`src/rtl/ifetch_prefetch_queue_if.sv`:
```
// ifetch_prefetch_queue_if
//   Bundles the instruction-memory request/response bus, the EX redirect
//   port and the fetch-stage dequeue stream of the prefetch queue.
//   master : the prefetch queue (drives requests, dequeue stream, status)
//   slave  : the surroundings (memory, EX stage, fetch stage)
//   Signals:
//     imem_req_valid/ready/addr  request handshake, word-aligned byte address
//     imem_resp_valid/data       in-order responses, >= 1 cycle after accept
//     redirect/redirect_pc       flush and restart fetching
//     deq_valid/ready/ins/pc     head of queue towards the fetch stage
//     count                      allocated entries (filled + pending)
//     proto_err                  sticky unexpected-response flag
interface ifetch_prefetch_queue_if #(
  parameter int unsigned DEPTH = 4
);
  localparam int unsigned CW = $clog2(DEPTH) + 1;

  logic          imem_req_valid;
  logic          imem_req_ready;
  logic [31:0]   imem_req_addr;
  logic          imem_resp_valid;
  logic [31:0]   imem_resp_data;
  logic          redirect;
  logic [31:0]   redirect_pc;
  logic          deq_valid;
  logic          deq_ready;
  logic [31:0]   deq_ins;
  logic [31:0]   deq_pc;
  logic [CW-1:0] count;
  logic          proto_err;

  modport master (
    output imem_req_valid, imem_req_addr,
    input  imem_req_ready,
    input  imem_resp_valid, imem_resp_data,
    input  redirect, redirect_pc,
    output deq_valid, deq_ins, deq_pc,
    input  deq_ready,
    output count, proto_err
  );

  modport slave (
    input  imem_req_valid, imem_req_addr,
    output imem_req_ready,
    output imem_resp_valid, imem_resp_data,
    output redirect, redirect_pc,
    input  deq_valid, deq_ins, deq_pc,
    output deq_ready,
    input  count, proto_err
  );
endinterface

```
`src/rtl/ifetch_prefetch_queue.sv`:
```
// ifetch_prefetch_queue
//   Instruction prefetch queue between an in-order, variable-latency
//   instruction memory and the fetch stage. Issues sequential word fetches,
//   buffers up to DEPTH instructions with their PCs and presents them as a
//   valid/ready stream. A redirect flushes the queue, restarts fetching at
//   the new PC and discards responses that were still in flight.
//   Ports:
//     clk  rising-edge clock
//     rst  asynchronous active-high reset
//     bus  ifetch_prefetch_queue_if.master (memory bus, redirect, dequeue
//          stream, count, proto_err)
//   Parameters:
//     DEPTH     queue entries, power of two, >= 2
//     RESET_PC  first fetch address after reset
module ifetch_prefetch_queue #(
  parameter int unsigned DEPTH    = 4,
  parameter logic [31:0] RESET_PC = 32'h0000_0000
) (
  input  logic                    clk,
  input  logic                    rst,
  ifetch_prefetch_queue_if.master bus
);
  localparam int unsigned   PW   = $clog2(DEPTH);
  localparam int unsigned   CW   = PW + 1;
  localparam int unsigned   DW   = PW + 2;
  localparam logic [CW-1:0] FULL = CW'(DEPTH);

  // Control state
  logic [31:0]      r_fetch_pc;
  logic [PW-1:0]    r_head;
  logic [PW-1:0]    r_alloc;
  logic [PW-1:0]    r_fill;
  logic [CW-1:0]    r_count;
  logic [CW-1:0]    r_pend;      // allocated but not yet filled
  logic [DW-1:0]    r_drop;      // stale responses still to be discarded
  logic             r_proto_err;
  logic [DEPTH-1:0] r_filled;

  // Entry payload, qualified by r_filled so it needs no reset
  logic [31:0]      r_pc  [DEPTH];
  logic [31:0]      r_ins [DEPTH];

  logic             w_req_valid;
  logic             w_accept;
  logic             w_deq_valid;
  logic             w_deq;
  logic             w_resp_drop;
  logic             w_resp_fill;
  logic             w_resp_bad;
  logic [DW-1:0]    w_drop_sum;
  logic [DW-1:0]    w_drop_redir;
  logic [CW-1:0]    w_count_next;
  logic [CW-1:0]    w_pend_next;

  // Registered count gates the request, so a full queue never accepts in
  // the same cycle it dequeues.
  assign w_req_valid = ~rst & ~bus.redirect & (r_count < FULL);
  assign w_accept    = w_req_valid & bus.imem_req_ready;
  assign w_deq_valid = r_filled[r_head] & ~bus.redirect;
  assign w_deq       = w_deq_valid & bus.deq_ready;

  // Every outstanding memory request is either a pending entry or a stale
  // one counted in r_drop; a response with neither is a protocol error.
  assign w_drop_sum  = r_drop + DW'(r_pend);
  assign w_resp_bad  = bus.imem_resp_valid & (w_drop_sum == '0);
  assign w_resp_drop = bus.imem_resp_valid & ~bus.redirect & (r_drop != '0);
  assign w_resp_fill = bus.imem_resp_valid & ~bus.redirect & (r_drop == '0)
                       & (r_pend != '0);

  // On redirect all pending entries turn stale; a response arriving in the
  // same cycle retires the oldest outstanding request straight away.
  always_comb begin
    w_drop_redir = w_drop_sum;
    if (bus.imem_resp_valid && (w_drop_sum != '0)) begin
      w_drop_redir = w_drop_sum - 1'b1;
    end
  end

  always_comb begin
    w_count_next = r_count;
    if (w_accept && !w_deq) begin
      w_count_next = r_count + 1'b1;
    end else if (!w_accept && w_deq) begin
      w_count_next = r_count - 1'b1;
    end
  end

  always_comb begin
    w_pend_next = r_pend;
    if (w_accept && !w_resp_fill) begin
      w_pend_next = r_pend + 1'b1;
    end else if (!w_accept && w_resp_fill) begin
      w_pend_next = r_pend - 1'b1;
    end
  end

  always_ff @(posedge clk or posedge rst) begin
    if (rst) begin
      r_fetch_pc  <= RESET_PC;
      r_head      <= '0;
      r_alloc     <= '0;
      r_fill      <= '0;
      r_count     <= '0;
      r_pend      <= '0;
      r_drop      <= '0;
      r_proto_err <= 1'b0;
      r_filled    <= '0;
    end else begin
      if (w_resp_bad) begin
        r_proto_err <= 1'b1;
      end
      if (bus.redirect) begin
        r_fetch_pc <= bus.redirect_pc & 32'hFFFF_FFFC;
        r_head     <= '0;
        r_alloc    <= '0;
        r_fill     <= '0;
        r_count    <= '0;
        r_pend     <= '0;
        r_drop     <= w_drop_redir;
        r_filled   <= '0;
      end else begin
        r_count <= w_count_next;
        r_pend  <= w_pend_next;
        if (w_accept) begin
          r_fetch_pc <= r_fetch_pc + 32'd4;
          r_alloc    <= r_alloc + 1'b1;
        end
        if (w_resp_drop) begin
          r_drop <= r_drop - 1'b1;
        end
        // Fill targets an unfilled entry and dequeue a filled one, so the
        // two never touch the same bit.
        if (w_resp_fill) begin
          r_filled[r_fill] <= 1'b1;
          r_fill           <= r_fill + 1'b1;
        end
        if (w_deq) begin
          r_filled[r_head] <= 1'b0;
          r_head           <= r_head + 1'b1;
        end
      end
    end
  end

  always_ff @(posedge clk) begin
    if (w_accept) begin
      r_pc[r_alloc] <= r_fetch_pc;
    end
    if (w_resp_fill) begin
      r_ins[r_fill] <= bus.imem_resp_data;
    end
  end

  assign bus.imem_req_valid = w_req_valid;
  assign bus.imem_req_addr  = r_fetch_pc;
  assign bus.deq_valid      = w_deq_valid;
  assign bus.deq_ins        = r_ins[r_head];
  assign bus.deq_pc         = r_pc[r_head];
  assign bus.count          = r_count;
  assign bus.proto_err      = r_proto_err;
endmodule
```
`src/flat_wrapper.sv`:
```
// flat-port wrapper written by rule: the top's interface ports become plain ports
module ifetch_prefetch_queue_flat 
#(
  parameter int unsigned DEPTH    = 4,
  parameter logic [31:0] RESET_PC = 32'h0000_0000
)
  (clk, rst, bus_imem_req_valid, bus_imem_req_addr, bus_imem_req_ready, bus_imem_resp_valid, bus_imem_resp_data, bus_redirect, bus_redirect_pc, bus_deq_valid, bus_deq_ins, bus_deq_pc, bus_deq_ready, bus_count, bus_proto_err);
  ifetch_prefetch_queue_if #(.DEPTH(DEPTH)) bus_i ();
  input  logic clk;
  input  logic rst;
  output wire logic [$bits(bus_i.imem_req_valid)-1:0] bus_imem_req_valid;
  output wire logic [$bits(bus_i.imem_req_addr)-1:0] bus_imem_req_addr;
  input wire logic [$bits(bus_i.imem_req_ready)-1:0] bus_imem_req_ready;
  input wire logic [$bits(bus_i.imem_resp_valid)-1:0] bus_imem_resp_valid;
  input wire logic [$bits(bus_i.imem_resp_data)-1:0] bus_imem_resp_data;
  input wire logic [$bits(bus_i.redirect)-1:0] bus_redirect;
  input wire logic [$bits(bus_i.redirect_pc)-1:0] bus_redirect_pc;
  output wire logic [$bits(bus_i.deq_valid)-1:0] bus_deq_valid;
  output wire logic [$bits(bus_i.deq_ins)-1:0] bus_deq_ins;
  output wire logic [$bits(bus_i.deq_pc)-1:0] bus_deq_pc;
  input wire logic [$bits(bus_i.deq_ready)-1:0] bus_deq_ready;
  output wire logic [$bits(bus_i.count)-1:0] bus_count;
  output wire logic [$bits(bus_i.proto_err)-1:0] bus_proto_err;
  assign bus_imem_req_valid = bus_i.imem_req_valid;
  assign bus_imem_req_addr = bus_i.imem_req_addr;
  assign bus_i.imem_req_ready = bus_imem_req_ready;
  assign bus_i.imem_resp_valid = bus_imem_resp_valid;
  assign bus_i.imem_resp_data = bus_imem_resp_data;
  assign bus_i.redirect = bus_redirect;
  assign bus_i.redirect_pc = bus_redirect_pc;
  assign bus_deq_valid = bus_i.deq_valid;
  assign bus_deq_ins = bus_i.deq_ins;
  assign bus_deq_pc = bus_i.deq_pc;
  assign bus_i.deq_ready = bus_deq_ready;
  assign bus_count = bus_i.count;
  assign bus_proto_err = bus_i.proto_err;
  ifetch_prefetch_queue #(.DEPTH(DEPTH), .RESET_PC(RESET_PC)) u_core (.clk(clk), .rst(rst), .bus(bus_i));
endmodule
```
`config.mk`:
```
export PLATFORM = asap7
export DESIGN_NAME = ifetch_prefetch_queue_flat
export DESIGN_NICKNAME = d
export VERILOG_FILES = /design/src/rtl/ifetch_prefetch_queue_if.sv /design/src/rtl/ifetch_prefetch_queue.sv /design/src/flat_wrapper.sv
export SDC_FILE = /design/constraint.sdc
export NUM_CORES = 1
export LEC_CHECK = 0
export BUFFER_PORTS_ARGS = -buffer_cell BUFx2_ASAP7_75t_R
export CORE_MARGIN = 1
export CORE_UTILIZATION = 35
export CORNER = BC
export CTS_CLUSTER_SIZE = 25
export DETAILED_ROUTE_END_ITERATION = 12
export PLACE_DENSITY = 0.51
export SYNTH_ARGS = -nofsm -noshare
export SYNTH_HDL_FRONTEND = slang
export SYNTH_SLANG_ARGS = --single-unit
```
`constraint.sdc`:
```
# times in ps, capacitances in fF
create_clock -name clk -period 460 [get_ports clk]
set_input_delay 69 -clock clk [delete_from_list [all_inputs] [get_ports clk]]
set_output_delay 69 -clock clk [all_outputs]
set_load 1 [all_outputs]
```
`asap7_excerpts/config.mk`:
```
# From asap7/config.mk (excerpt)
# The design's config.mk overrides what is set with ?=.
export DONT_USE_CELLS          = *x1p*_ASAP7* *xp*_ASAP7*
export DONT_USE_CELLS          += SDF* ICG*
export IO_PLACER_H             ?= M4
export IO_PLACER_V             ?= M5
export MIN_ROUTING_LAYER       ?= M2
export MIN_CLK_ROUTING_LAYER   ?= M4
export MAX_ROUTING_LAYER       ?= M7
```
`asap7_excerpts/tech.lef`:
```
# From asap7/lef/asap7_tech_1x_201209.lef (excerpt)
LAYER M1
  TYPE ROUTING ;
  DIRECTION VERTICAL ;
  PITCH 0.036 ;
  WIDTH 0.018 ;
END M1
LAYER M2
  TYPE ROUTING ;
  DIRECTION HORIZONTAL ;
  WIDTH 0.018 ;
  PITCH 0.045 0.036 ;
END M2
LAYER M3
  TYPE ROUTING ;
  DIRECTION VERTICAL ;
  PITCH 0.036 ;
  WIDTH 0.018 ;
END M3
LAYER M4
  TYPE ROUTING ;
  DIRECTION HORIZONTAL ;
  PITCH 0.048 ;
  WIDTH 0.024 ;
END M4
LAYER M5
  TYPE ROUTING ;
  DIRECTION VERTICAL ;
  PITCH 0.048 ;
  WIDTH 0.024 ;
END M5
LAYER M6
  TYPE ROUTING ;
  DIRECTION HORIZONTAL ;
  PITCH 0.064 ;
  WIDTH 0.032 ;
END M6
LAYER M7
  TYPE ROUTING ;
  DIRECTION VERTICAL ;
  PITCH 0.064 ;
  WIDTH 0.032 ;
  TYPE ROUTING ;
  DIRECTION VERTICAL ;
END M7
# From asap7/lef/asap7sc7p5t_28_R_1x_220121a.lef (excerpt)
SITE asap7sc7p5t
  CLASS CORE ;
  SIZE 0.054 BY 0.270 ;
END asap7sc7p5t
```
`asap7_excerpts/setRC.tcl`:
```
# From asap7/setRC.tcl (excerpt)
# Resistance in kohm and capacitance in fF, per um of wire. Final timing uses extracted values instead.
set_layer_rc -layer M2 -resistance 4.62311E-02 -capacitance 1.84542E-01
set_layer_rc -layer M3 -resistance 3.63251E-02 -capacitance 1.53955E-01
set_layer_rc -layer M4 -resistance 2.03083E-02 -capacitance 1.89434E-01
set_layer_rc -layer M5 -resistance 1.93005E-02 -capacitance 1.71593E-01
set_layer_rc -layer M6 -resistance 1.18619E-02 -capacitance 1.76146E-01
set_layer_rc -layer M7 -resistance 1.25311E-02 -capacitance 1.47030E-01
set_wire_rc -signal -resistance 3.23151E-02 -capacitance 1.73323E-01
set_wire_rc -clock -resistance 5.13971E-02 -capacitance 1.44549E-01
```
`asap7_excerpts/cells.lib`:
```
/* Parts of the Liberty data used for synthesis and timing (excerpt, values as in the source). It
   holds, for a selection of cell families, the type with the most total area after synthesis (run
   1). It also covers part of the worst setup path after synthesis (run 1). Some of that path's arcs
   have their delay table, in full. Of an arc's conditions, only those that set its delay on the
   path are kept. Units and nominal conditions, the same in each file, are given once. Everything
   else is left out. */
/* asap7/lib/NLDM/asap7sc7p5t_AO_RVT_FF_nldm_211120.lib.gz */
library (asap7sc7p5t_AO_RVT_FF_nldm_211120) {
  delay_model : table_lookup;
  capacitive_load_unit (1,ff);
  leakage_power_unit : "1pW";
  time_unit : "1ps";
  voltage_unit : "1V";
  nom_temperature : 0;
  nom_voltage : 0.77;
  operating_conditions (PVT_0P77V_0C) {
    process : 1;
    temperature : 0;
    voltage : 0.77;
  }
  lu_table_template (delay_template_7x7_x1) {
    variable_1 : input_net_transition;
    variable_2 : total_output_net_capacitance;
  }
  cell (AO21x1_ASAP7_75t_R) {
    area : 0.08748;
    leakage_power () {
      value : 82.0151;
    }
    pin (Y) {
      direction : output;
      function : "(A1 * A2) + (B)";
    }
    pin (A1) {
      direction : input;
      capacitance : 0.620008;
    }
    pin (A2) {
      direction : input;
      capacitance : 0.634173;
    }
    pin (B) {
      direction : input;
      capacitance : 0.634463;
    }
  }
  cell (AO32x1_ASAP7_75t_R) {
    area : 0.11664;
    pin (Y) {
      direction : output;
      function : "(A1 * A2 * A3) + (B1 * B2)";
      timing () {
        related_pin : "A3";
        timing_sense : positive_unate;
        timing_type : combinational;
        when : "(A1 * A2 * B1 * !B2)";
        cell_fall (delay_template_7x7_x1) {
          index_1 ("5, 10, 20, 40, 80, 160, 320");
          index_2 ("0.72, 1.44, 2.88, 5.76, 11.52, 23.04, 46.08");
          values ( \
            "21.8081, 24.2785, 28.3827, 35.6179, 49.2174, 75.9491, 129.232", \
            "22.9858, 25.4616, 29.5861, 36.8245, 50.4345, 77.1681, 130.447", \
            "25.3954, 27.8719, 31.988, 39.2396, 52.8307, 79.5636, 132.841", \
            "29.5732, 32.0633, 36.2529, 43.5279, 57.1283, 83.8606, 137.139", \
            "36.1742, 38.8419, 43.1367, 50.5212, 64.1755, 90.9716, 144.233", \
            "46.1732, 49.0263, 53.5433, 61.1223, 74.923, 101.74, 155.126", \
            "62.4697, 65.6194, 70.5997, 78.5786, 92.414, 119.303, 172.698" \
          );
        }
      }
    }
    pin (A1) {
      direction : input;
      capacitance : 0.555933;
    }
    pin (A2) {
      direction : input;
      capacitance : 0.469737;
    }
    pin (A3) {
      direction : input;
      capacitance : 0.517448;
    }
    pin (B1) {
      direction : input;
      capacitance : 0.485909;
    }
    pin (B2) {
      direction : input;
      capacitance : 0.443089;
    }
  }
}
/* asap7/lib/NLDM/asap7sc7p5t_OA_RVT_FF_nldm_211120.lib.gz */
library (asap7sc7p5t_OA_RVT_FF_nldm_211120) {
  cell (OA21x2_ASAP7_75t_R) {
    area : 0.10206;
    leakage_power () {
      value : 118.393;
    }
    pin (Y) {
      direction : output;
      function : "(A1 * B) + (A2 * B)";
    }
    pin (A1) {
      direction : input;
      capacitance : 0.618357;
    }
    pin (A2) {
      direction : input;
      capacitance : 0.64849;
    }
    pin (B) {
      direction : input;
      capacitance : 0.636321;
    }
  }
}
/* asap7/lib/NLDM/asap7sc7p5t_SIMPLE_RVT_FF_nldm_211120.lib.gz */
library (asap7sc7p5t_SIMPLE_RVT_FF_nldm_250407) {
  lu_table_template (delay_template_7x7) {
    variable_1 : input_net_transition;
    variable_2 : total_output_net_capacitance;
  }
  cell (NAND2x1_ASAP7_75t_R) {
    area : 0.08748;
    cell_leakage_power : 73.0228;
    leakage_power () {
      value : 73.0228;
    }
    pin (Y) {
      direction : output;
      function : "(!A) + (!B)";
    }
    pin (A) {
      direction : input;
      capacitance : 1.07898;
    }
    pin (B) {
      direction : input;
      capacitance : 1.08055;
    }
  }
  cell (NOR2x1_ASAP7_75t_R) {
    area : 0.08748;
    cell_leakage_power : 45.8729;
    leakage_power () {
      value : 45.8729;
    }
    pin (Y) {
      direction : output;
      function : "(!A * !B)";
      timing () {
        related_pin : "A";
        timing_sense : negative_unate;
        timing_type : combinational;
        cell_fall (delay_template_7x7) {
          index_1 ("5, 10, 20, 40, 80, 160, 320");
          index_2 ("0.72, 1.44, 2.88, 5.76, 11.52, 23.04, 46.08");
          values ( \
            "6.96654, 8.75091, 12.1944, 18.948, 32.341, 59.0431, 112.399", \
            "8.47459, 10.2766, 13.7406, 20.5226, 33.9263, 60.629, 113.963", \
            "10.7685, 13.0528, 16.8839, 23.7075, 37.1277, 63.8568, 117.242", \
            "13.8616, 16.8677, 21.8466, 29.9675, 43.6113, 70.3589, 123.718", \
            "18.0619, 21.9238, 28.4973, 39.1519, 55.9191, 83.3349, 136.721", \
            "23.8376, 28.8276, 37.3514, 51.4132, 73.4674, 107.691, 162.808", \
            "31.9482, 38.4618, 49.5851, 67.7862, 96.8577, 141.957, 211.3" \
          );
        }
      }
    }
    pin (A) {
      direction : input;
      capacitance : 1.08944;
    }
    pin (B) {
      direction : input;
      capacitance : 1.10419;
    }
  }
}
/* asap7/lib/NLDM/asap7sc7p5t_SEQ_RVT_FF_nldm_220123.lib */
library (asap7sc7p5t_SEQ_RVT_FF_nldm_220123) {
  cell (DFFHQNx1_ASAP7_75t_R) {
    area : 0.2916;
    leakage_power () {
      value : 150.698;
    }
    pin (QN) {
      direction : output;
      function : "IQN";
    }
    pin (CLK) {
      direction : input;
      capacitance : 0.52201;
    }
    pin (D) {
      direction : input;
      capacitance : 0.62135;
    }
    ff (IQN,IQNN) {
      clocked_on : "CLK";
      next_state : "!D";
    }
  }
}
```
## Word level (Yosys, flattened, before mapping)

Memories as Yosys holds them, arrays and structs flattened.
Cells that the tools add are included.

- Register bits: 53
- Memories: 2
- Output and inout port bits: 102
- Input port bits: 70
- Logic and storage cells: 94
- RAM bits: 256

Memory list:

| name | depth | bits a word | rd ports | clocked after memory_dff | wr ports | RTL line | RTL |
|---|---|---|---|---|---|---|---|
| u_core.r_ins | 4 | 32 | 1 | 0 | 1 | ifetch_prefetch_queue.sv:41 | `logic [31:0] r_ins [DEPTH];` |
| u_core.r_pc | 4 | 32 | 1 | 0 | 1 | ifetch_prefetch_queue.sv:40 | `logic [31:0] r_pc [DEPTH];` |

- Bitwise logic cells: 15
- Magnitude comparators: 5
- Add/subtract/negate cells: 11
- Reduce and logical (&&, ||, !) cells: 21
- Muxes and demuxes: 31

Operators by type and width:

| kind | count |
|---|---|
| 32-bit 2-to-1 mux | 2 |
| 32-bit by 3-bit adder with 32-bit output, second input constant | 1 |
| 4-bit 2-to-1 mux | 7 |
| 3-bit 2-to-1 mux | 6 |
| 2-bit 2-to-1 mux | 6 |
| 1-bit AND | 10 |
| 3-bit nonzero test | 3 |
| 4-bit logical NOT | 2 |
| 2-bit nonzero test | 4 |
| 4-bit nonzero test | 2 |
| 4-bit by 1-bit subtractor with 4-bit output, second input constant | 2 |
| 1-bit logical AND | 7 |
| 1-bit 2-to-1 mux | 7 |
| 2-bit by 1-bit adder with 2-bit output, second input constant | 3 |
| 3-bit by 1-bit adder with 3-bit output, second input constant | 2 |
| 2-bit by 3-bit < comparator with 1-bit output, second input constant | 2 |
| 3-bit by 1-bit subtractor with 3-bit output, second input constant | 2 |
| 4-bit by 3-bit adder with 4-bit output | 1 |
| 4-bit AND | 1 |
| 1-bit demux with 2-bit select | 2 |
| 2-bit by 1-bit >= comparator with 1-bit output, second input constant | 2 |
| 4-bit NOT | 1 |
| 4-bit bitwise OR | 1 |
| 1-bit logical NOT | 3 |
| other kinds (3) | 4 |

## Depth between registers and ports, before layout

Gate-level depths: netlist (run 1).

- Depth in word-level cells: 10
- Depth in mapped cells: 11
- Depth with buffers taken out: 10

## Worst setup path before layout (run 1)

No wires, ideal clock.

- Path kind: in2reg
- Start point: in rst
- End point: reg u_core.r_pend[0]
- Setup slack: 129.4 ps
- Setup time: 5.4 ps
- Path buffers: 2
- Data required time: 454.6 ps
- Stages on the path: 7
- Arrival: 325.2 ps
- Path through: INVx1 > AND4x1 > BUFx2 > BUFx2 > NOR2x1 > AO32x1 > AO21x1

- Word-level cells in the longest chain between the ends: 7
- Elaborated cells between the ends (all ways): 10
- Classes of those cells: 2 x mux; 4 x bitwise; 4 x reduce/logical

Ends and longest elaborated chain:

| item | RTL line | RTL |
|---|---|---|
| start, declared | flat_wrapper.sv:10 | `input logic rst;` |
| 1-bit NOT (*) | ifetch_prefetch_queue.sv:57 | `assign w_req_valid = ~rst & ~bus.redirect & (r_count < FULL);` |
| 1-bit AND (*) (2 in series) | ifetch_prefetch_queue.sv:57 |  |
| 1-bit AND (*) | ifetch_prefetch_queue.sv:58 | `assign w_accept = w_req_valid & bus.imem_req_ready;` |
| 1-bit logical AND or 1-bit logical NOT (tied branches) | ifetch_prefetch_queue.sv:90, ifetch_prefetch_queue.sv:92 |  |
| 3-bit 2-to-1 mux or 1-bit logical AND (tied branches) | ifetch_prefetch_queue.sv:90, ifetch_prefetch_queue.sv:92 |  |
| 3-bit 2-to-1 mux or 3-bit nonzero test (tied branches) | n/a |  |
| end signal, assigned | ifetch_prefetch_queue.sv:123 | `r_pend <= w_pend_next;` |
| end, declared | ifetch_prefetch_queue.sv:34 | `logic [CW-1:0] r_pend;` |

Every way passes the cells marked *; elsewhere a longest branch is shown, timed or not.
A chain may end at the register's enable or synchronous reset.

## Worst setup path after layout (run 1)

- Start point: reg u_core.r_head[0]
- End point: out bus_deq_pc[27]

- Word-level cells in the longest chain between the ends: 1

Ends and longest elaborated chain:

| item | RTL line | RTL |
|---|---|---|
| start, declared | ifetch_prefetch_queue.sv:30 | `logic [PW-1:0] r_head;` |
| start signal, assigned | ifetch_prefetch_queue.sv:139 | `r_head <= r_head + 1'b1;` |
| memory read 4 x 32 bit | n/a |  |
| end, declared | flat_wrapper.sv:20 | `output wire logic [$bits(bus_i.deq_pc)-1:0] bus_deq_pc;` |

No other way between the ends.

## Cells and area after synthesis (run 1), for the excerpt's cell types

Cells by type:

| library cell | count | area of all instances (µm²) |
|---|---|---|
| DFFHQNx1 | 248 | 72.317 |
| AO21x1 | 262 | 22.920 |
| NAND2x1 | 195 | 17.059 |
| NOR2x1 | 175 | 15.309 |
| OA21x2 | 134 | 13.676 |
| AO32x1 | 20 | 2.333 |
| types not in the excerpt (26) | 599 | 64.035 |
| all cells | 1,633 | 207.648 |

## Cell delays on the worst setup path before layout (run 1)

No wires, ideal clock.

- Path kind: in2reg
- Arrival at the input port: 69.0 ps

Arc by arc:

| library cell | timing arc | transitions | slew at the input (ps) | fanout | load capacitance (fF) | cell delay (ps) |
|---|---|---|---|---|---|---|
| INVx1 | A -> Y | fall -> rise | 0.0 | 53 | 42.21 | 112.3 |
| AND4x1 | C -> Y | rise -> rise | 250.9 | 3 | 1.87 | 43.7 |
| BUFx2 | A -> Y | rise -> rise | 20.9 | 10 | 6.87 | 25.2 |
| BUFx2 | A -> Y | rise -> rise | 23.4 | 10 | 7.07 | 25.9 |
| NOR2x1 | A -> Y | rise -> fall | 24.0 | 1 | 0.51 | 10.7 |
| AO32x1 | A3 -> Y | fall -> fall | 11.1 | 1 | 0.63 | 22.9 |
| AO21x1 | B -> Y | fall -> fall | 8.4 | 1 | 0.62 | 15.4 |

- Arrival: 325.2 ps
- Data required time: 454.6 ps
- Setup slack: 129.4 ps

==> impl_results.md, run 1 <==
- Status: finished, final reports clean
- Dpl ws: 109 ps
- Final setup violation count: 0
- Placed wire-length estimate: 2.90 mm
- Clock skew: 7.85 ps
- Critical path startpoint category: register
- M4 Use GR: 1.58%
- Fin Setup TNS: 0 ps
- Total gr overflow: 0
- Worst-case vdd ir drop: 0.00332 V
- Worst Max-Slew Pin Slew: 165 ps
- Die Height: 26.4 um
- I/O pins: 172
- Final Hold Vio Count: 0
- Worst hold slack: 14.1 ps
- Clock sink count: 299
- CP max FO: 58
- Cell Count, Final, Fillers Out: 1950
- Nets: 1833
- Syn_area_per_cell: 0.127 sq um
- Hold Buf Count CTS: 0
- Syn. warnings: 1
- Crit path required time: 391 ps
- Vias/cell: 7.32
- Drt wl/cell: 2.37 um
- Crit end category: output pin
- Clock Tree Buf Depth: 3
- RSZ-0062 raised after global routing: no
- First-pass GRT wire length: 7.02 mm
- Final Cycle Share: 93.3%
- Area Growth Syn to Fin: 9.68%
- TritonCTS clock tree: built
- Top Usage Layer GRT: M2
- Starting Density: 35.6%
- Row count: 89
- Worst Setup Slack, final: 30.9 ps
- Clock buffer count from CTS: 18
- Core region area: 584 sq um
- Antenna Nets Post-Route: 0
- Slew headroom: 48.5%
- Distinct cells, synth: 32
- M2 Use GR: 19.9%
- Top-area cell type share of the netlist area: 34.8%
- Async SR Flop Fraction: 17.1%
- Mapped Cells: 1633
- Leakage: 0.142 uW
- N_diodes: 0
- Die X: 26.4 um
- DP Area: 220 sq um
- Dpl cells: 1917
- Clock Root Buffer: BUFx8
- Area leader, netlist: DFFHQNx1
- Seq/Total Area, Yosys: 44.1%
- Fraction of layout cells with a size suffix above 1: 27.6%
- Flop and latch count out of synthesis: 299
- Post-route cell area: 228 sq um
- Detailed Route WL: 4.62 mm
- Worst skew pair latency: 69 ps
- Max cap viols: 0
- Pre-Repair DR Iteration Count: 4
- Global Route M3 Usage: 14.7%
- Worst EP arrival: 360 ps
- Power density over the cells: 12400 mW/mm^2
- Hold Path Class: input port to register
- Via count: 14.3k
- GRT Overall Usage: 7.80%
- H-Tree Depth: 1
- WS Path Type: register to output pin
- CTS clk-pin slew, worst paths: 15 ps
- Post_cts resized: 0
- Die area: 695 sq um
- Setup Buffers After CTS: 0
- GPL Wtd Cong: 0.539
- Final Critical Period: 429 ps
- Count leader, synth: AO21x1
- Top FF cell, synth: DFFHQNx1
- Largest net degree at the start of global routing: 102
- Port buffer count: 165
- Post-Syn Area: 208 sq um
- DRC violations left: 0
- Most frequent cells after synthesis: 262 x AO21x1, 248 x DFFHQNx1, 195 x NAND2x1
- Number of global-route vias before repair: 12.8k
- Fillers: 2865
- Max Slew Vio Count: 0
- Peak Freq: 2.33 GHz
- Detailed Route Iter0 Violations: 326
- Synth top area cells: DFFHQNx1 35%, AO21x1 11%, DFFASRHQNx1 9.3%, NAND2x1 8.2%, NOR2x1 7.4%
-- layer usage --
layer	up-vias	wire length, um	share of wire (%)
M1	5583	-	-
M2	7987	2110	46
M3	570	2060	45
M4	129	275	6.0
M5	0	169	3.7
M6	0	0	0
M7	-	0	0
-- area by class of cell --
type / count / area, sq um / area share, %
Inverter: 161 / 7.07 / 3.10
Clock buffer: 27 / 7.10 / 3.12
Tie cell: 55 / 2.41 / 1.06
Clock inverter: 5 / 0.467 / 0.205
Multi-Input combinational cell: 1039 / 99.2 / 43.6
Sequential cell: 299 / 91.6 / 40.2
Tap cell: 178 / 5.19 / 2.28
Timing Repair Buffer: 186 / 14.6 / 6.42
-- cells in the final DEF, fill, tap and decap left out, drive strengths merged, types with 40 or more instances in the layout --
| cell type | synthesis | layout |
|---|---|---|
| AO21 | 262 | 262 |
| DFFHQN | 248 | 248 |
| BUF | 132 | 213 |
| NAND2 | 195 | 195 |
| NOR2 | 175 | 175 |
| INV | 161 | 166 |
| OA21 | 134 | 134 |
| OA211 | 71 | 71 |
| DFFASRHQN | 51 | 51 |
| TIEHI | 1 | 51 |
| OR2 | 40 | 40 |
| OAI21 | 40 | 40 |
-- sequential cells by signal (all words and copies together) (netlist names), 2 cells and up --
register	cells
u_core.r_filled	4
u_core.r_drop	4
u_core.r_pc	120
u_core.r_fill	2
u_core.bus.imem_req_addr	30
u_core.r_alloc	2
u_core.r_head	2
u_core.bus.count	3
u_core.r_ins	128
u_core.r_pend	3
-- power breakdown --
group | total [uW] | switching [uW] | internal (uW)
sequential | 1320 | 131 | 1190
clock | 807 | 371 | 436
combinational | 687 | 287 | 400
-- worst max-delay path, stage by stage (launching register included) --
cell         delay [ps]
DFFASRHQNx1          71
BUFx6f               30
BUFx16f              35
NAND2x1              29
OA211x2              23
AO21x1               17
BUFx2                17
-- worst paths after layout --
| path | depth (start not counted) | slack (ps) | startpoint | end |
|---|---|---|---|---|
| max in group asynchronous | 3 | 385 | rst | u_core.r_filled[3]$_DFF_PP0_ |
| setup / recovery | 6 | 31 | u_core.r_head[0]$_DFFE_PP0P_ | bus_deq_pc[27] |
| hold reg to reg | 1 | 38 | u_core.bus.count[1]$_DFFE_PP0P_ | u_core.bus.count[1]$_DFFE_PP0P_ |
| setup reg to reg | 9 | 120 | u_core.r_head[1]$_DFFE_PP0P_ | u_core.bus.count[2]$_DFFE_PP0P_ |
| min in group asynchronous | 3 | 44 | rst | u_core.r_alloc[1]$_DFFE_PP0P_ |
| hold / removal | 2 | 14 | bus_redirect_pc[18] | u_core.bus.imem_req_addr[18]$_DFFE_PP0P_ |
-- kinds of logic (layout without fill, tap and decap cells) --
kind of cell             Yosys count  in the layout  share of synthesized area, %
adder cells (fa/ha/maj)            3              3                         0.295
AND/OR/NAND/NOR                  485            485                          20.8
flip-flops                       299            299                          44.1
AO/OA/AOI/OAI                    544            544                          26.1
XOR/XNOR                           7              7                         0.541
buffers and inverters            293            379                          8.07
other                              2             55                        0.0421
-- through the flow --
step / utilization, % / power (uW)
final: 39.0 / 2820
after detailed placement: 37.7 / 2050
after global placement: 37.7 / 2040
after global routing: 39.0 / 2910
after CTS: 38.9 / 2840
after floorplan: - / 1870
(Power assumes the default switching activity.)
==> run 2, diff against run 1 <==
--- a/config.mk
+++ b/config.mk
@@ -13,3 +13,3 @@
 export DETAILED_ROUTE_END_ITERATION = 12
-export PLACE_DENSITY = 0.51
+export PLACE_DENSITY = 0.53
 export SYNTH_ARGS = -nofsm -noshare
--- a/constraint.sdc
+++ b/constraint.sdc
@@ -4,2 +4,2 @@
 set_output_delay 69 -clock clk [all_outputs]
-set_load 1 [all_outputs]
+set_load 5 [all_outputs]
==> run 2 against run 1 <==
Compared with the run above:
- cell area down 0.31%
- global-route usage down 0.10 points
- non-clock buffer count up 3
- sequential power about the same
- sequential share of layout area up 0.12 points
- sequential cell count unchanged
- critical path type unchanged
- largest cell class unchanged
- highest routed layer unchanged
==> impl_results.md, run 2 (same netlist as run 1, synthesis figures left out) <==
- Number of global-route vias before repair: 12.8k (-0.39%)
- CTS clk-pin slew, worst paths: 13 ps (-2 ps)
- Final Hold Vio Count: 0 (unchanged)
- Starting Density: 35.6% (unchanged)
- Worst-case vdd ir drop: 0.00303 V (-8.6%)
- Core region area: 584 sq um (unchanged)
- Die X: 26.4 um (unchanged)
- RSZ-0062 raised after global routing: no
- Max reg flops: 128 (unchanged)
- GRT Overall Usage: 7.70% (-0.10 points)
- Area Growth Syn to Fin: 9.35%
- Most frequent cells in the layout: 262 x AO21x1, 248 x DFFHQNx1, 195 x NAND2x1
- Total gr overflow: 0 (unchanged)
- WL M3: 2.07 mm (+0.44%)
- Worst R2R Path Depth: 8 (-1)
- WS Path Type: register to output pin
- Clock Tree Buf Depth: 3 (unchanged)
- DRC violations left: 0 (unchanged)
- Top reg by flops: u_core.r_ins
- Max Slew Vio Count: 0 (unchanged)
- Vias/cell: 7.29 (-0.35%)
- Worst skew pair latency: 69 ps (about the same)
- Hold Path Class: input port to register
- Crit. Startpoint: u_core.r_head[0]$_DFFE_PP0P_
- Commonest non-fill, non-tap cell in the layout: AO21x1
- Fin Setup TNS: 0 ps (unchanged)
- Final setup violation count: 0 (unchanged)
- Die area: 695 sq um (unchanged)
- H-Tree Depth: 1 (unchanged)
- R2r setup slk: 131 ps (+11 ps)
- Fraction of layout cells with a size suffix above 1: 27.7% (+0.082 points)
- Peak Freq: 2.37 GHz (+1.6%)
- WL M4: 323 um (+17%)
- Worst EP arrival: 353 ps (-7 ps)
- CP Depth: 5 (-1)
- Critical path startpoint category: register
- Nets: 1836 (+0.16%)
- Largest stage delay, worst path: 104 ps (+33 ps)
- Clock Root Buffer: BUFx8
- Max cap viols: 0 (unchanged)
- Hold Buf Count CTS: 0 (unchanged)
- Setup Buffers After CTS: 0 (unchanged)
- Clock sink count: 299 (unchanged)
- Drt wl/cell: 2.34 um (-1.1%)
- Detailed Route Iter0 Violations: 424 (+30%)
- Crit path max-delay family: flip-flops
- Post_cts resized: 0 (unchanged)
- GPL Wtd Cong: 0.534 (-0.78%)
- Worst Max-Slew Pin Slew: 172 ps (+7.10 ps)
- Slowest library cell on the worst path: DFFASRHQNx1
- Final Critical Period: 422 ps (-6.81 ps)
- Clock skew: 6.37 ps (-1.48 ps)
- Placed wire-length estimate: 2.94 mm (+1.1%)
- N_diodes: 0 (unchanged)
- First-pass GRT wire length: 6.95 mm (-0.98%)
- RR Startpoint: u_core.r_head[0]$_DFFE_PP0P_
- Worst hold slack: 16.0 ps (+1.84 ps)
- CP max FO: 76 (+31%)
- Critical path capture point: bus_deq_pc[5]
- Detailed Route WL: 4.57 mm (-1.0%)
- Crit path required time: 391 ps (about the same)
- I/O pins: 172 (unchanged)
- Status: finished, final reports clean
- Leakage: 0.141 uW (-0.63%)
- Port buffer count: 165 (unchanged)
- Largest net degree at the start of global routing: 77 (-25%)
- Die Height: 26.4 um (unchanged)
- M2 WL: 2.01 mm (-4.9%)
- Pre-Repair DR Iteration Count: 4 (unchanged)
- Final Cycle Share: 91.8% (-1.5 points)
- Row count: 89 (unchanged)
- Via count: 14.2k (-0.25%)
- Crit-path cells: BUFx6f > NAND2x1 > OA211x2 > AO21x1 > BUFx2
- Crit Reg-Reg Endpoint: u_core.bus.count[2]$_DFFE_PP0P_
- WP buf/inv: 2 (-1)
- Slew headroom: 46.3% (-2.2 points)
- Clock buffer count from CTS: 18 (unchanged)
- Power density over the cells: 12800 mW/mm^2 (+3.5%)
- TritonCTS clock tree: built
- Antenna Nets Post-Route: 0 (unchanged)
- Crit end category: output pin
## run 2: final cells by class
| class | count | area [sq um] |
|---|---|---|
| timing repair buffer | 189 | 14.7 |
| clock buffer | 30 | 6.71 |
| clock inverter | 1 | 0.0729 |
| multi-input combinational | 1039 | 99.2 |
| sequential | 299 | 91.6 |
| tap | 178 | 5.19 |
| fill | 2925 | 357 |
| tie | 55 | 2.41 |
| inverter | 161 | 7.07 |
## run 2: worst min path at each step
stage	startpoint	endpoint	slack, ps	cells past startpoint
2_1_floorplan	u_core.bus.proto_err$_DFFE_PP0P_	u_core.bus.proto_err$_DFFE_PP0P_	36	1
3_3_place_gp	u_core.bus.proto_err$_DFFE_PP0P_	u_core.bus.proto_err$_DFFE_PP0P_	37	1
3_5_place_dp	u_core.bus.proto_err$_DFFE_PP0P_	u_core.bus.proto_err$_DFFE_PP0P_	37	1
4_1_cts	bus_redirect_pc[18]	u_core.bus.imem_req_addr[18]$_DFFE_PP0P_	12	2
5_1_grt	bus_redirect_pc[18]	u_core.bus.imem_req_addr[18]$_DFFE_PP0P_	11	2
6_report	bus_redirect_pc[18]	u_core.bus.imem_req_addr[18]$_DFFE_PP0P_	16	2
## run 2: where the power goes
part	total [uW]	internal, uW	switching [uW]
Clock	746	394	352
Sequential	1320	1190	132
Combinational	835	404	431
Total	2910	1990	916
## run 2: metal layers
layer	up-vias	part of all wire, %	track usage, %
M1	5588	-	-
M2	7913	44	18.9
M3	603	45	14.8
M4	130	7.1	1.99
M5	0	3.7	2.03
M6	0	0	0
M7	-	0	0
## run 2: through the flow
step / power, uW / area (sq um) / worst slack (ps) / cells / utilization [%]
detailed placement: 2190 / 220 / 116 / 1921 / 37.7
global route: 3000 / 227 / 27.3 / 1952 / 38.9
finish: 2910 / 227 / 37.7 / 1952 / 38.9
floorplan: 2010 / 210 / 129 / 1686 / -
CTS: 2930 / 227 / 63.4 / 1952 / 38.9
global placement: 2190 / 220 / 118 / 1921 / 37.7
==> run 3, diff against run 2 <==
CORE_UTILIZATION = 40   (was 35)
PLACE_DENSITY = 0.59   (was 0.53)
SLEW_MARGIN = 10   (was unset)
==> run 3 against run 2 <==
Compared with the run above:
- die area fell by 12%
- worst hold slack got worse by 3.4 ps
- sequential power barely moved
- combinational power barely moved
- maximum frequency rose by 14%
- first-iteration DRC count fell by 43%
- largest power group unchanged
==> impl_results.md, run 3 (same netlist as run 1, synthesis figures left out) <==
- M2 WL: 1.90 mm (-5.4%)
- Number of global-route vias before repair: 12.7k (-0.38%)
- Post_cts resized: 0 (unchanged)
- Pre-Repair DR Iteration Count: 4 (unchanged)
- Slew headroom: 27.4% (-19 points)
- Vias/cell: 7.38 (+1.2%)
- Worst Max-Slew Pin Slew: 232 ps (+60.3 ps)
- Clock sink count: 299 (unchanged)
- Critical path startpoint category: register
- Nets: 1834 (-0.11%)
- Sequential Power Share: 45.4% (-0.2 points)
- Clk network pwr share: 26.0% (+0.3 points)
- Detailed Route Iter0 Violations: 240 (-43%)
- Clock Tree Buf Depth: 3 (unchanged)
- DP Area: 220 sq um (-0.25%)
- Worst-case vdd ir drop: 0.00458 V (+51%)
- Row count: 84 (-5.6%)
- Placed wire-length estimate: 2.78 mm (-5.4%)
- Drt wl/cell: 2.28 um (-2.6%)
- Clock skew: 6.99 ps (+0.619 ps)
- CP max FO: 55 (-28%)
- Fraction of layout cells with a size suffix above 1: 27.6% (-0.097 points)
- Die Height: 24.8 um (-6.0%)
- Die X: 24.8 um (-6.0%)
- Core region area: 516 sq um (-12%)
- Antenna Nets Post-Route: 0 (unchanged)
- Peak Freq: 2.70 GHz (+14%)
- Fin Setup TNS: 0 ps (unchanged)
- Leakage: 0.141 uW (-0.24%)
- WS Path Type: register to output pin
- Max reg flops: 128 (unchanged)
- Post-route cell area: 227 sq um (-0.15%)
- Largest net degree at the start of global routing: 66 (-14%)
- GRT Overall Usage: 8.47% (+0.77 points)
- I/O pins: 172 (unchanged)
- Switch share: 31.6% (+0.037 points)
- Total gr overflow: 0 (unchanged)
- H-Tree Depth: 1 (unchanged)
- DRC violations left: 0 (unchanged)
- Port buffer count: 165 (unchanged)
- Max cap viols: 0 (unchanged)
- Via count: 14.3k (+0.62%)
- Detailed Route WL: 4.42 mm (-3.2%)
- Top reg by flops: u_core.r_ins
- Internal cell power: 1990 uW (+0.16%)
- Crit end category: output pin
- Worst skew pair latency: 68 ps (about the same)
- Worst hold slack: 12.6 ps (-3.40 ps)
- Final Critical Period: 370 ps (-52.5 ps)
- Top Layer Used: M5
- Switching power: 919 uW (+0.34%)
- TritonCTS clock tree: built
- Final Hold Vio Count: 0 (unchanged)
- WL M4: 344 um (+6.5%)
- Commonest non-fill, non-tap cell in the layout: AO21x1
- Max Slew Vio Count: 0 (unchanged)
- Area Growth Syn to Fin: 9.18%
- Power density over the cells: 12800 mW/mm^2 (+0.37%)
- Die area: 614 sq um (-12%)
- Final setup violation count: 0 (unchanged)
- N_diodes: 0 (unchanged)
- RSZ-0062 raised after global routing: no
- WL M3: 2.02 mm (-2.7%)
- Hold Buf Count CTS: 0 (unchanged)
- Clock Root Buffer: BUFx8
- Starting Density: 40.3% (+4.7 points)
- R2r setup slk: 155 ps (+24 ps)
- Most frequent cells in the layout: 262 x AO21x1, 248 x DFFHQNx1, 195 x NAND2x1
- Setup Buffers After CTS: 0 (unchanged)
- Crit path required time: 391 ps (about the same)
- Combinational power share: 28.6% (-0.2 points)
- Clock buffer count from CTS: 18 (unchanged)
- Status: finished, final reports clean
- Final Cycle Share: 80.4% (-11 points)
- GPL Wtd Cong: 0.533 (-0.26%)
- First-pass GRT wire length: 6.77 mm (-2.6%)
- Worst EP arrival: 301 ps (-52 ps)
- CTS clk-pin slew, worst paths: 14 ps (about the same)
- Hold Path Class: input port to register
[run 3: path summary, 6_finish.rpt]
kind | start | end | cells after the start
min in group asynchronous | rst | u_core.bus.imem_req_addr[31]$_DFFE_PP0P_ | 3
worst min-delay path | bus_redirect_pc[18] | u_core.bus.imem_req_addr[18]$_DFFE_PP0P_ | 2
worst max register to register | u_core.bus.imem_req_addr[2]$_DFFE_PP0P_ | u_core.bus.imem_req_addr[30]$_DFFE_PP0P_ | 6
max in group asynchronous | rst | u_core.bus.imem_req_addr[20]$_DFFE_PP0P_ | 3
worst min register to register | u_core.bus.proto_err$_DFFE_PP0P_ | u_core.bus.proto_err$_DFFE_PP0P_ | 1
worst max-delay path | u_core.r_head[0]$_DFFE_PP0P_ | bus_deq_ins[2] | 5
[run 3: area by class of cell]
| class | instances | area (sq um) |
|---|---|---|
| Fill cell | 2616 | 289 |
| Multi-Input combinational cell | 1039 | 99.2 |
| Sequential cell | 299 | 91.6 |
| Timing Repair Buffer | 187 | 14.5 |
| Inverter | 161 | 7.06 |
| Clock buffer | 28 | 6.63 |
| Tap cell | 168 | 4.90 |
| Tie cell | 55 | 2.41 |
| Clock inverter | 4 | 0.335 |
[run 3: per-stage QoR]
| step | std cells | total power [uW] | worst slack (ps) | util (%) |
|---|---|---|---|---|
| after floorplan | 1686 | 2010 | 129 | - |
| after global placement | 1909 | 2190 | 121 | 42.6 |
| after detailed placement | 1909 | 2190 | 122 | 42.6 |
| after CTS | 1941 | 2930 | 93.8 | 44.0 |
| after global routing | 1941 | 3000 | 76.8 | 44.0 |
| final | 1941 | 2910 | 90.2 | 44.0 |
[run 3: critical path: stages, from the launching register on]
cell and delay [ps]:
DFFASRHQNx1 73, BUFx3 57, OR2x2 34, OAI21x1 8, AO21x1 17, BUFx2 20
[run 3: power groups by stage]
stage                     logic [uW]  registers [uW]  clock network [uW]
after floorplan                  680            1330                   0
after global placement           833            1350                   0
after detailed placement         837            1350                   0
after CTS                        840            1320                 767
after global routing             871            1330                 794
final                            833            1320                 756
[run 3: per-layer routing]
metal | up-vias | track usage (%)
M5 | 0 | 2.26
M2 | 7995 | 21.1
M3 | 618 | 16.1
M1 | 5585 | -
M7 | - | 0
M4 | 124 | 1.96
M6 | 0 | 0
